File: src/rtl/sync_fifo_param.sv
// Parametrised single-clock FIFO with occupancy count, almost flags and sticky error flags.
// Define FIFO_FWFT_EN for first-word-fall-through reads; otherwise dout is a registered read.
module sync_fifo_param #(
  parameter int DATA_W   = 8,
  parameter int DEPTH    = 16,
  parameter int AF_LEVEL = DEPTH - 2,
  parameter int AE_LEVEL = 2
) (
  input  logic                     clk,
  input  logic                     rst,
  input  logic                     wr_en,
  input  logic                     rd_en,
  input  logic [DATA_W-1:0]        din,
  output logic [DATA_W-1:0]        dout,
  output logic                     full,
  output logic                     empty,
  output logic                     almost_full,
  output logic                     almost_empty,
  output logic [$clog2(DEPTH):0]   count,
  output logic                     overflow,
  output logic                     underflow
);

  localparam int AW = $clog2(DEPTH);
  localparam int CW = AW + 1;
  localparam logic [CW-1:0] DEPTH_C = CW'(DEPTH);
  localparam logic [CW-1:0] AF_C    = CW'(AF_LEVEL);
  localparam logic [CW-1:0] AE_C    = CW'(AE_LEVEL);

  logic [DATA_W-1:0] mem_q [DEPTH];

  logic [AW-1:0] wr_ptr_q, wr_ptr_d;
  logic [AW-1:0] rd_ptr_q, rd_ptr_d;
  logic [CW-1:0] count_q, count_d;
  logic          full_q, full_d;
  logic          empty_q, empty_d;
  logic          af_q, af_d;
  logic          ae_q, ae_d;
  logic          ovf_q, ovf_d;
  logic          udf_q, udf_d;
  logic          wr_acc, rd_acc;

  // Acceptance uses the registered flags, so a full FIFO favours the read and an empty one the write.
  always_comb begin
    wr_acc   = wr_en && !full_q;
    rd_acc   = rd_en && !empty_q;
    wr_ptr_d = wr_acc ? wr_ptr_q + AW'(1) : wr_ptr_q;
    rd_ptr_d = rd_acc ? rd_ptr_q + AW'(1) : rd_ptr_q;
    count_d  = count_q;
    case ({wr_acc, rd_acc})
      2'b10:   count_d = count_q + CW'(1);
      2'b01:   count_d = count_q - CW'(1);
      default: count_d = count_q;
    endcase
    full_d  = (count_d == DEPTH_C);
    empty_d = (count_d == '0);
    af_d    = (count_d >= AF_C);
    ae_d    = (count_d <= AE_C);
    ovf_d   = ovf_q | (wr_en && full_q);
    udf_d   = udf_q | (rd_en && empty_q);
  end

  always_ff @(posedge clk) begin
    if (rst) begin
      wr_ptr_q <= '0;
      rd_ptr_q <= '0;
      count_q  <= '0;
      full_q   <= 1'b0;
      empty_q  <= 1'b1;
      af_q     <= 1'b0;
      ae_q     <= 1'b1;
      ovf_q    <= 1'b0;
      udf_q    <= 1'b0;
    end else begin
      wr_ptr_q <= wr_ptr_d;
      rd_ptr_q <= rd_ptr_d;
      count_q  <= count_d;
      full_q   <= full_d;
      empty_q  <= empty_d;
      af_q     <= af_d;
      ae_q     <= ae_d;
      ovf_q    <= ovf_d;
      udf_q    <= udf_d;
    end
  end

  always_ff @(posedge clk) begin
    if (!rst && wr_acc) begin
      mem_q[wr_ptr_q] <= din;
    end
  end

`ifdef FIFO_FWFT_EN
  // Head word is presented straight from storage; all selecting state is registered.
  always_comb begin
    dout = empty_q ? '0 : mem_q[rd_ptr_q];
  end
`else
  logic [DATA_W-1:0] dout_q, dout_d;

  always_comb begin
    dout_d = rd_acc ? mem_q[rd_ptr_q] : dout_q;
  end

  always_ff @(posedge clk) begin
    if (rst) begin
      dout_q <= '0;
    end else begin
      dout_q <= dout_d;
    end
  end

  assign dout = dout_q;
`endif

  assign full         = full_q;
  assign empty        = empty_q;
  assign almost_full  = af_q;
  assign almost_empty = ae_q;
  assign count        = count_q;
  assign overflow     = ovf_q;
  assign underflow    = udf_q;

endmodule
File: config.mk
export PLATFORM = asap7
export DESIGN_NAME = sync_fifo_param
export DESIGN_NICKNAME = d
export VERILOG_FILES = /design/src/rtl/sync_fifo_param.sv
export SDC_FILE = /design/constraint.sdc
export NUM_CORES = 1
export LEC_CHECK = 0
export ABC_AREA = 1
export BUFFER_PORTS_ARGS = -buffer_cell BUFx2_ASAP7_75t_R
export CAP_MARGIN = 5
export CELL_PAD_IN_SITES_DETAIL_PLACEMENT = 0
export CELL_PAD_IN_SITES_GLOBAL_PLACEMENT = 1
export CORE_UTILIZATION = 45
export CORNER = WC
export DETAILED_ROUTE_END_ITERATION = 8
export PLACE_DENSITY_LB_ADDON = 0.15
export SETUP_SLACK_MARGIN = 30.0
export SLEW_MARGIN = 5
export SYNTH_ARGS = -nofsm -noshare
export SYNTH_HDL_FRONTEND = slang
export SYNTH_SLANG_ARGS = --single-unit
export TNS_END_PERCENT = 5
File: constraint.sdc
# times in ps, capacitances in fF
create_clock -name clk -period 460 [get_ports clk]
set_input_delay 46 -clock clk [delete_from_list [all_inputs] [get_ports clk]]
set_output_delay 46 -clock clk [all_outputs]
set_load 2 [all_outputs]
==> results, run 1 <==
- The number of global-route vias before repair is 6,573.
- The non-filler instance count after layout is 1,006.
- The core region area is 238 µm².
- For this block, wires on M2 add up to 963 µm.
- The slew at the pin with the worst max-slew slack is 158 ps.
- The final number of setup-violating endpoints is 0.
- Row generation in the floorplan step produced 57 rows.
- Of all nets on the critical path, the largest fanout is 6.
- The worst hold slack is 12.8 ps.
- The sum of negative setup slack is 0 ps.
- The origin of the worst min-delay path is rd_en.
- The worst register-to-register path begins at full.
- The cell taking the most area after synthesis is DFFHQNx1.
- For this block, the initial DRC count from the detailed router was 146.
- Counting the buffers created by CTS gives 17.
- The total power per unit cell area is approximately 7300 nW/µm².
- For this run the aggregate overflow at the end of global routing stands at 0.
- From left edge to right edge, the die measures ~18 µm.
- The worst IR drop on VDD is 2.36 mV.
- In the global route stage, M3 resource usage came out at 0.185.
- For this run, the top clock speed supported by timing is 2.34 GHz.
- When the netlist entered floorplanning its net count stood at roughly 850.
- In this run, synthesis produced a sequential element count of roughly 160.
- Synthesis produced a netlist whose cell count is 834.
- After legalization and detailed placement, the total HPWL measured 1540 µm.
- Each instance of the synthesized netlist takes up on average 0.130 µm².
- The clock latency at the later pin of the worst-skew pair is 126 ps.
- The M2 layer usage reported by global route is 0.212.
- The endpoint required time on the critical path is 559 ps.
- The share of synthesized area in the top cell type comes to 0.418.
- The total number of H-tree levels is 4.
- The total detailed-routing wirelength is 2210 µm.
- Counting flops with an async set or reset pin after synthesis yields a share of 0.
- The number of buffer cells added on primary ports is 30.
- The routed length on M4 is 139 µm.
- The number of cells on the worst hold path is 4.
- The path with the worst hold slack has its endpoint at underflow.
- The category of the worst setup path capture point is a flop.
- The initial core utilization is 0.455.
- Counting distinct cell types in the post-synthesis netlist gives 31.
- After clock tree synthesis, the clock-pin slew on the worst setup and hold paths is 24 ps.
- The number of max-cap violations is 0.
- The layout overhead on the synthesized area is 8.74%.
- The setup check on the worst reg-to-reg path leaves a slack of 33 ps.
- The most utilized layer in the global route result is M2.
- The via count normalized by instance count is 7.09.
- Setup repair after global routing could not meet its margin everywhere.
- The per-cell routed wire length is 2.20 µm.
- In the synthesized netlist the dominant register cell turns out to be DFFHQNx1.
- The utilization after layout is 0.495.
- The number of buffers on the longest clock path is 2.
- In the routed design, unresolved DRC markers number 0.
- The congestion estimate from routability-driven global placement came to 0.576.
- The period utilization is 0.927.
- TritonCTS built the clock tree.
- The maximum number of pins on one net before global-route repair is 29.
- The net count of the finished layout is 892.
- The detailed router placed ~7,000 vias in this run.
- The worst register-to-register path ends at almost_full.
- The count of final hold-check violations is 0.
- Headroom to the max-slew limit came out at 0.506.
- The final worst clock skew is between 9 and 10 ps.
- Overall power consumption after layout is estimated at approximately 860 µW.
- The share of the Yosys chip area taken by registers is 0.418.
- The overall die area is 307 µm².
- The most numerous cell in the Yosys netlist is DFFHQNx1.
- The flow ran to the end, and the final reports show no timing, DRC or antenna violations.
- The first-pass GRT wire length is 3390 µm.
- The clock net in this run drives a total of 155 sinks.
- The start-to-end type of the worst setup path is flop to flop.
- Counting instances in the post-synthesis netlist gives the leading cell types as DFFHQNx1, AO21x1, OA21x2, NAND2x1, NOR2x1.
- Sorting the synthesized cells by area gives the leading types as DFFHQNx1, OA21x2, AO21x1.
- The max-slew violation count is 0.
- The leakage power is between 1.5 and 2 µW.
- The number of top-level design ports is 31.
- The worst min-delay path category is input pin to flop.
- In the global route stage, overall resource usage came out at 0.0889.
- STA classifies the critical path startpoint as a flop.
- The routed design could run at a clock period as short as ~430 ps.
- The data arrival time at the worst-slack endpoint is 525 ps.
- The post-route antenna net violation count is 0.
- The vertical extent of the die is 17.5 µm.
- Wire segments on M3 add up to 1090 µm in the final route.
- The M4 usage in global routing is 0.0203.
- The fraction of final layout cells with drive strength greater than 1 is 0.300.
- The mapped netlist covers 108 µm².
- The first-pass detailed-route iteration total is 4.
- The cell sitting at the root of the clock tree is a BUFx4.
- For this run, the number of Yosys warnings is 1.
- The number of antenna cells inserted is 0.
- The cell count after placement is 952.
- The length in cells of the worst reg-to-reg path is 10.
-- logic make-up after synthesis --
family                     Yosys count  synth area share
AOI/OAI and AO/OA                  317             0.295
and+or+nand+nor                    230             0.191
DFF                                155             0.418
buffers and inverters              128            0.0897
xor gates and xnor gates             3           0.00444
adders and majority gates            1           0.00189
-- per-layer routing --
layer | part of all wire | up-vias
M1 | - | 2847
M2 | 0.44 | 3987
M3 | 0.49 | 279
M4 | 0.063 | 15
M5 | 0.0077 | 0
M6 | 0 | 0
M7 | 0 | -
-- power breakdown --
group	switching, µW	internal, µW	total, µW
clock	121	164	285
combinational	93.2	90.2	184
sequential	23.3	371	395
-- per-stage QoR --
step | setup WS, ps | instance area (µm²)
3_5_place_dp | 1.09 | 111
6_report | 33.4 | 118
4_1_cts | 25.6 | 117
5_1_grt | 19.1 | 118
2_1_floorplan | 9.41 | 108
3_3_place_gp | 11.1 | 111
-- state kept, by name (all words and copies together) (netlist names), 4 cells and up --
register	count
count	5
dout	8
mem_q	128
rd_ptr_q	4
wr_ptr_q	4
-- how the worst max path moves through the flow --
stage                     start            to
after floorplan           empty  almost_empty
after global placement     full         empty
after detailed placement   full  almost_empty
after CTS                  full   mem_q[1][0]
after global routing      empty   almost_full
final                      full   almost_full
-- critical path: stages, from the launching register on --
cell      delay [ps]
DFFHQNx1          86
BUFx3             40
NAND2x2           25
BUFx6f            34
XOR2x2            56
NAND2x1           31
OAI21x1           36
BUFx2             40
NOR2x1            19
NAND2x1           19
OAI21x1           14
-- layout make-up --
cell class              count  area [µm²]
well taps                 114        3.32
multi-input cells         551        53.4
flip-flops and latches    155        45.2
inverters                  62        2.81
repair buffers             92        7.79
fillers                  1193         120
clock buffers              24        4.51
clock inverters             8       0.671
-- cell usage in the layout, fill, tap and decap left out, drive strengths merged --
cell | Yosys | final
NOR2 | 78 | 78
AO21 | 126 | 126
OA211 | 3 | 3
NOR3 | 3 | 3
AOI21 | 43 | 43
AOI221 | 4 | 4
OR2 | 1 | 1
FA | 1 | 1
OAI21 | 19 | 19
INV | 62 | 70
XOR2 | 3 | 3
AND2 | 3 | 3
OR3 | 29 | 29
AND3 | 11 | 11
NAND2 | 105 | 105
AOI211 | 1 | 1
BUF | 66 | 116
OA21 | 120 | 120
AO32 | 1 | 1
DFFHQN | 155 | 155
-- repair_timing --
action,4_1_cts,5_1_grt
hold endpoints to repair,69,0
endpoints found under the setup margin,5,69
resized for setup,2,4
hold buffers,10,0
setup buffers,3,9
pin swaps,0,7
Power figures use the tool's default switching activity.
==> run 2, diff against run 1 <==
--- a/config.mk
+++ b/config.mk
@@ -6,13 +6,13 @@
 export NUM_CORES = 1
 export LEC_CHECK = 0
 export ABC_AREA = 1
-export BUFFER_PORTS_ARGS = -buffer_cell BUFx2_ASAP7_75t_R
 export CAP_MARGIN = 5
 export CELL_PAD_IN_SITES_DETAIL_PLACEMENT = 0
 export CELL_PAD_IN_SITES_GLOBAL_PLACEMENT = 1
-export CORE_UTILIZATION = 45
+export CORE_UTILIZATION = 46
 export CORNER = WC
 export DETAILED_ROUTE_END_ITERATION = 8
+export DONT_BUFFER_PORTS = 1
 export PLACE_DENSITY_LB_ADDON = 0.15
 export SETUP_SLACK_MARGIN = 30.0
 export SLEW_MARGIN = 5
==> results, run 2 (synthesized netlist as in run 1, its figures left out) <==
- The total via count after detailed routing was 7,243 (+1.6%).
- The area occupied by multi-input gates was 53.5 µm² (+0.11%).
- The weighted congestion reported at the end of routability-driven placement is 0.577 (about the same).
- The per-cell routed wire length is 2.23 µm (+1.4%).
- The flip-flop count of the largest register, all copies and words added is 128 (unchanged).
- The library cells used most frequently in the layout, excluding fill and tap cells, are DFFHQNx1, AO21x1, OA21x2, NAND2x1, BUFx2.
- The total clock sinks was 155 (unchanged).
- The die width came to 17.3 µm (-0.97%).
- CTS placed an instance of BUFx4 at the clock tree root.
- The flow ran to the end, and the final reports show no timing, DRC or antenna violations.
- The floorplan row count is 56 (-1.8%).
- The endpoint required time on the critical path came to 574 ps (+16 ps).
- The slew at the pin with the worst max-slew slack is 163 ps (+4.41 ps).
- The via count normalized by instance count is 7.03 (-0.75%).
- The overall die area is 301 µm² (-1.9%).
- The count of final hold-check violations is 0 (unchanged).
- The fraction of final layout cells with drive strength greater than 1 is 0.321 (+0.0209).
- The total buffers and inverters traversed by the critical path came to 3 (unchanged).
- The delay contributed by the slowest stage of the critical path is 96 ps (+10 ps).
- By startpoint and endpoint, the worst setup path is classified as flop to flop.
- The maximum number of pins on one net before global-route repair is 21 (-28%).
- The total power per unit cell area is 7420 nW/µm² (+1.1%).
- The data arrival time at the worst-slack endpoint is 547 ps (+21 ps).
- The startpoint kind of the worst setup timing path is a flop.
- In this design, the critical path's most frequently occurring cell is AOI21x1.
- The aggregate global routing overflow is 0 (unchanged).
- The initial core utilization came to 0.469 (+0.0130).
- The number of global-route vias before repair is 6,593 (+0.30%).
- The total number of H-tree levels came to 4 (unchanged).
- The CTS buffer count is 17 (unchanged).
- Among all stages on the critical path, the largest delay is contributed by DFFHQNx1.
- The post-route antenna net violation count is 0 (unchanged).
- The headroom to the max-slew limit was 0.492 (-0.0138).
- The most common cell after layout, fill and taps aside is DFFHQNx1.
- The number of max-cap violations is 0 (unchanged).
- The worst IR drop on VDD is 3.08 mV (+31%).
- The fill cell instance count of the final layout is 1,190 (-0.25%).
- The number of top-level design ports came to 31 (unchanged).
- The minimum clock period is 432 ps (+5.52 ps).
- The number of buffer cells added on primary ports is 0 (-100%).
- The post-detailed-route DRC marker count is 0 (unchanged).
- The max-slew violation count is 0 (unchanged).
- The maximum fanout count along the critical path was 11 (+5).
- Setup repair after global routing could not meet its margin everywhere.
- The sum of negative setup slack was 0 ps (unchanged).
- The category of the worst setup path capture point is a flop.
- The number of antenna cells inserted came to 0 (unchanged).
- The clock edge transition at the registers on the reported setup and hold paths is 25 ps (about the same).
- The period utilization was 0.939 (+0.0120).
- The detailed placement HPWL is 1490 µm (-3.3%).
- The number of DRC markers after the initial detailed-route iteration is 170 (+16%).
- The final number of setup-violating endpoints is 0 (unchanged).
- The TritonCTS clock tree is done.
- The register with the most flip-flops is mem_q.
- Among cell families on the critical path, the largest total delay comes from simple AND/OR/NAND/NOR gates.
- The leakage power was 1.60 µW (+2.6%).
- The storage element area is 45.2 µm² (unchanged).
- The core region area is 231 µm² (-2.8%).
- The post-placement worst setup slack was 14.4 ps (+13.3 ps).
- The first-pass detailed-route iteration total was 4 (unchanged).
- The final worst setup slack is 27.9 ps (-5.52 ps).
- The worst min-delay path category is input pin to flop.
- Compared with the post-synthesis result, the final layout area differs by 11.0%.
- The total detailed-routing wirelength is 2300 µm (+3.8%).
- The vertical extent of the die was 17.3 µm (-0.97%).
- The first-pass GRT wire length was 3460 µm (+2.2%).
- The number of buffers on the longest clock path is 2 (unchanged).
- The clock latency at the later pin of the worst-skew pair was 125 ps (about the same).
- The net count reported at finish came to 919 (+3.0%).
- The overall global routing resource usage is 0.0919 (+0.00296).
- The worst hold slack was 8.07 ps (-4.73 ps).
- The final worst clock skew is 9.22 ps (-0.721 ps).
- Traced cell by cell, the critical path runs through NAND2x2, BUFx3, INVx4, AOI21x1, NOR2x1, NAND2x1, OAI21x1, AOI21x1, NOR2x2, INVx2, AOI21x1.
- The maximum clock frequency is 2.31 GHz (-1.3%).
[run 2: changes by cell type in the layout (fill, tap and decap cells not counted), sizes merged]
cell and delta:
BUF +28, INV -2
[run 2: final cells by class]
class	count	area share
well taps	112	0.0272
multi-input cells	551	0.445
inverters	62	0.0237
repair buffers	119	0.0809
clock inverters	6	0.00437
clock buffers	25	0.0426
flip-flops and latches	155	0.376
[run 2: report_power, final]
| part | leakage, µW | switching (µW) | internal [µW] |
|---|---|---|---|
| sequential | 0.494 | 22.6 | 371 |
| combinational | 0.988 | 94.9 | 93.2 |
| clock | 0.114 | 121 | 187 |
| total | 1.60 | 239 | 651 |
[run 2: stage by stage]
stage               power (µW)  std cells  cell area, µm²   util
finish                     891       1030             120  0.520
global route               915       1030             120  0.520
CTS                        890       1016             119  0.515
detailed placement         567        919             108  0.469
global placement           566        919             108  0.469
floorplan                  551        834             108      -
[run 2: final timing paths]
path / start / to / slack (ps) / depth (start not counted)
setup / recovery: empty / almost_empty / 28 / 11
hold / removal: wr_en / overflow / 8 / 4
setup reg to reg: empty / almost_empty / 28 / 11
hold reg to reg: mem_q[12][6] / mem_q[12][6] / 96 / 2
[run 2: worst reg2reg max path, stage by stage, from the launching register on]
cell and delay (ps):
DFFHQNx1 96, NAND2x2 34, BUFx3 41, INVx4 24, AOI21x1 38, NOR2x1 30, NAND2x1 25, OAI21x1 19
AOI21x1 37, NOR2x2 37, INVx2 25, AOI21x1 18
[run 2: routing by layer]
metal  track usage  up-vias  routed length [µm]
M5          0.0199        0                  30
M3           0.180      290                1100
M7               0        -                   0
M6               0        0                   0
M2           0.228     4021                1000
M1               -     2900                   -
M4          0.0205       32                 162
[run 2: repair_timing]
| item | 4_1_cts | 5_1_grt |
|---|---|---|
| hold endpoints to repair | 153 | 75 |
| setup endpoints to repair | 56 | 96 |
| resized for setup | 2 | 7 |
| pin swaps | 4 | 9 |
| setup buffers | 2 | 3 |
| hold buffers | 64 | 11 |
==> run 3, diff against run 2 <==
--- a/config.mk
+++ b/config.mk
@@ -9,7 +9,7 @@
 export CAP_MARGIN = 5
 export CELL_PAD_IN_SITES_DETAIL_PLACEMENT = 0
 export CELL_PAD_IN_SITES_GLOBAL_PLACEMENT = 1
-export CORE_UTILIZATION = 46
+export CORE_UTILIZATION = 40
 export CORNER = WC
 export DETAILED_ROUTE_END_ITERATION = 8
 export DONT_BUFFER_PORTS = 1
==> results, run 3 (synthesized netlist as in run 1, its figures left out) <==
- The most common cell after layout, fill and taps aside is DFFHQNx1.
- Setup repair after global routing could not meet its margin everywhere.
- The internal reg-to-reg setup slack was 32 ps (+4 ps).
- The number of buffers on the longest clock path is 2 (unchanged).
- The detailed placement HPWL is 1530 µm (+2.5%).
- The slew at the pin with the worst max-slew slack was 167 ps (+4.38 ps).
- The worst hold path begins at rd_en.
- The endpoint required time on the critical path is 567 ps (-7 ps).
- The placed cell area is 109 µm² (+0.40%).
- The first-pass GRT wire length is 3460 µm (unchanged).
- The maximum fanout count along the critical path is 4 (-7).
- The maximum number of pins on one net before global-route repair was 19 (-9.5%).
- The per-cell routed wire length is 2.27 µm (+1.7%).
- The number of cells on the worst hold path was 4 (unchanged).
- From synthesis to final layout, the design area changed by 9.27%.
- The fraction of final layout cells with drive strength greater than 1 is 0.289 (-0.0325).
- The library cells used most frequently in the layout, excluding fill and tap cells, are DFFHQNx1, AO21x1, OA21x2, NAND2x1, NOR2x1.
- The start-to-end type of the worst setup path is flop to flop.
- The total power after layout is 906 µW (+1.6%).
- The TritonCTS clock tree is done.
- The aggregate global routing overflow is 0 (unchanged).
- The worst register-to-register path begins at full.
- The number of buffer cells added on primary ports is 0 (unchanged).
- The cell with the largest stage delay on the worst path is DFFHQNx1.
- The total power per unit cell area is 7660 nW/µm² (+3.3%).
- The leakage power is 1.56 µW (-2.1%).
- The total clock sinks came to 155 (unchanged).
- Clock tree synthesis selected as its root buffer the cell BUFx4.
- STA classifies the critical path startpoint as a flop.
- The data arrival time at the worst-slack endpoint is 535 ps (-11 ps).
- The overall die area is 340 µm² (+13%).
- The initial core utilization is 0.407 (-0.0614).
- The run finished with clean final reports.
- The flip-flop count of the largest register, all copies and words added came to 128 (unchanged).
- The total via count after detailed routing is 7,023 (-3.0%).
- The max-slew violation count is 0 (unchanged).
- The weighted congestion reported at the end of routability-driven placement is 0.552 (-4.3%).
- The first-pass detailed-route iteration total is 3 (-1).
- The overall global routing resource usage came to 0.0811 (-0.0108).
- The number of global-route vias before repair came to 6,346 (-3.7%).
- The fill cell instance count of the final layout is 1,320 (+11%).
- The worst IR drop on VDD was 3.30 mV (+7.2%).
- The CTS buffer count is 17 (unchanged).
- The endpoint identified for the worst register-to-register timing path is empty.
- The period utilization is 0.930 (-0.00889).
- The maximum clock frequency is 2.34 GHz (+0.96%).
- The number of max-cap violations is 0 (unchanged).
- The total number of H-tree levels was 4 (unchanged).
- The number of DRC markers after the initial detailed-route iteration is 106 (-38%).
- The worst hold slack is 8.94 ps (+0.866 ps).
- Ranked by flip-flop count, first place goes to mem_q.
- The count of final hold-check violations was 0 (unchanged).
- The post-route cell area is 118 µm² (-1.6%).
- The vertical extent of the die is 18.5 µm (+6.4%).
- The final worst clock skew is 9.04 ps (-0.174 ps).
- The headroom to the max-slew limit was 0.478 (-0.0137).
- The total detailed-routing wirelength came to 2260 µm (-1.7%).
- The die width is 18.5 µm (+6.4%).
- The core region area was 266 µm² (+15%).
- The final number of setup-violating endpoints was 0 (unchanged).
- The clock edge transition at the registers on the reported setup and hold paths is 26 ps (about the same).
- The worst min-delay path category is input pin to flop.
- The length in cells of the worst reg-to-reg path was 10 (-1).
- The post-detailed-route DRC marker count was 0 (unchanged).
- The worst setup path is captured at a flop.
- The clock latency at the later pin of the worst-skew pair is 126 ps (about the same).
- The number of top-level design ports is 31 (unchanged).
- The net count reported at finish is 876 (-4.7%).
- The minimum clock period is 428 ps (-4.09 ps).
- The floorplan row count is 60 (+7.1%).
- Traced cell by cell, the critical path runs through AND2x4, NOR2x2, FAx1, INVx1, AO32x1, INVx1, AOI21x1, NOR2x2, INVx2, AOI21x1.
- The sum of negative setup slack is 0 ps (unchanged).
- The post-route antenna net violation count was 0 (unchanged).
- The hold path endpoint is underflow.
- The delay contributed by the slowest stage of the critical path was 103 ps (+8 ps).
- The via count normalized by instance count was 7.05 (+0.27%).
- The number of antenna cells inserted is 0 (unchanged).
## run 3: changes by cell type in the layout (fill, tap and decap cells not counted), sizes merged
cell / change
BUF: -43
CKINVDC: +2
INV: -1
## run 3: stage by stage
step	utilization	worst slack, ps	cells
after detailed placement	0.409	11.2	928
after global routing	0.445	13.5	996
after CTS	0.445	30.3	996
after floorplan	-	9.41	834
after global placement	0.409	13.0	928
final	0.445	32.0	996
## run 3: per-layer routing
metal,part of all wire,global-route usage,wire (µm),vias to the layer above
M6,0,0,0,0
M1,-,-,-,2815
M3,0.47,0.156,1060,268
M5,0.0097,0.0132,22,0
M4,0.061,0.0195,138,18
M2,0.46,0.207,1040,3922
M7,0,0,0,-
## run 3: worst max-delay path, delay by kind of cell (launching register included)
kind            cells  cell delay (ps)
compound gates      3               99
simple gates        3               95
flops               1              103
buf+inv             3               69
fa+ha+maj           1               41
## run 3: final cells by class
class | instances | area (µm²) | area share
clock buffers | 25 | 5.58 | 0.0472
clock inverters | 7 | 1.11 | 0.00937
repair buffers | 76 | 6.63 | 0.0561
flip-flops and latches | 155 | 45.2 | 0.382
inverters | 62 | 2.84 | 0.0240
multi-input cells | 551 | 53.4 | 0.451
well taps | 120 | 3.50 | 0.0296
## run 3: worst max-delay path by stage
stage	slack (ps)	endpoint	cells after the start	startpoint
3_3_place_gp	13	almost_empty	10	full
3_5_place_dp	11	almost_empty	10	full
5_1_grt	14	full	10	full
4_1_cts	30	dout[0]	7	rd_ptr_q[1]
6_report	32	empty	10	full
2_1_floorplan	9	almost_empty	10	empty
## run 3: repair_timing
| action | CTS | global route |
|---|---|---|
| hold buffers | 32 | 0 |
| endpoints found under the hold margin | 152 | 0 |
| resized for setup | 3 | 1 |
| setup buffers | 4 | 0 |
| endpoints found under the setup margin | 40 | 54 |
| pin swaps | 3 | 0 |
## run 3: power breakdown
part           internal [µW]  switching [µW]  leakage [µW]
clock network            209             129         0.128
registers                371            22.8         0.494
logic                   82.9            89.9         0.941
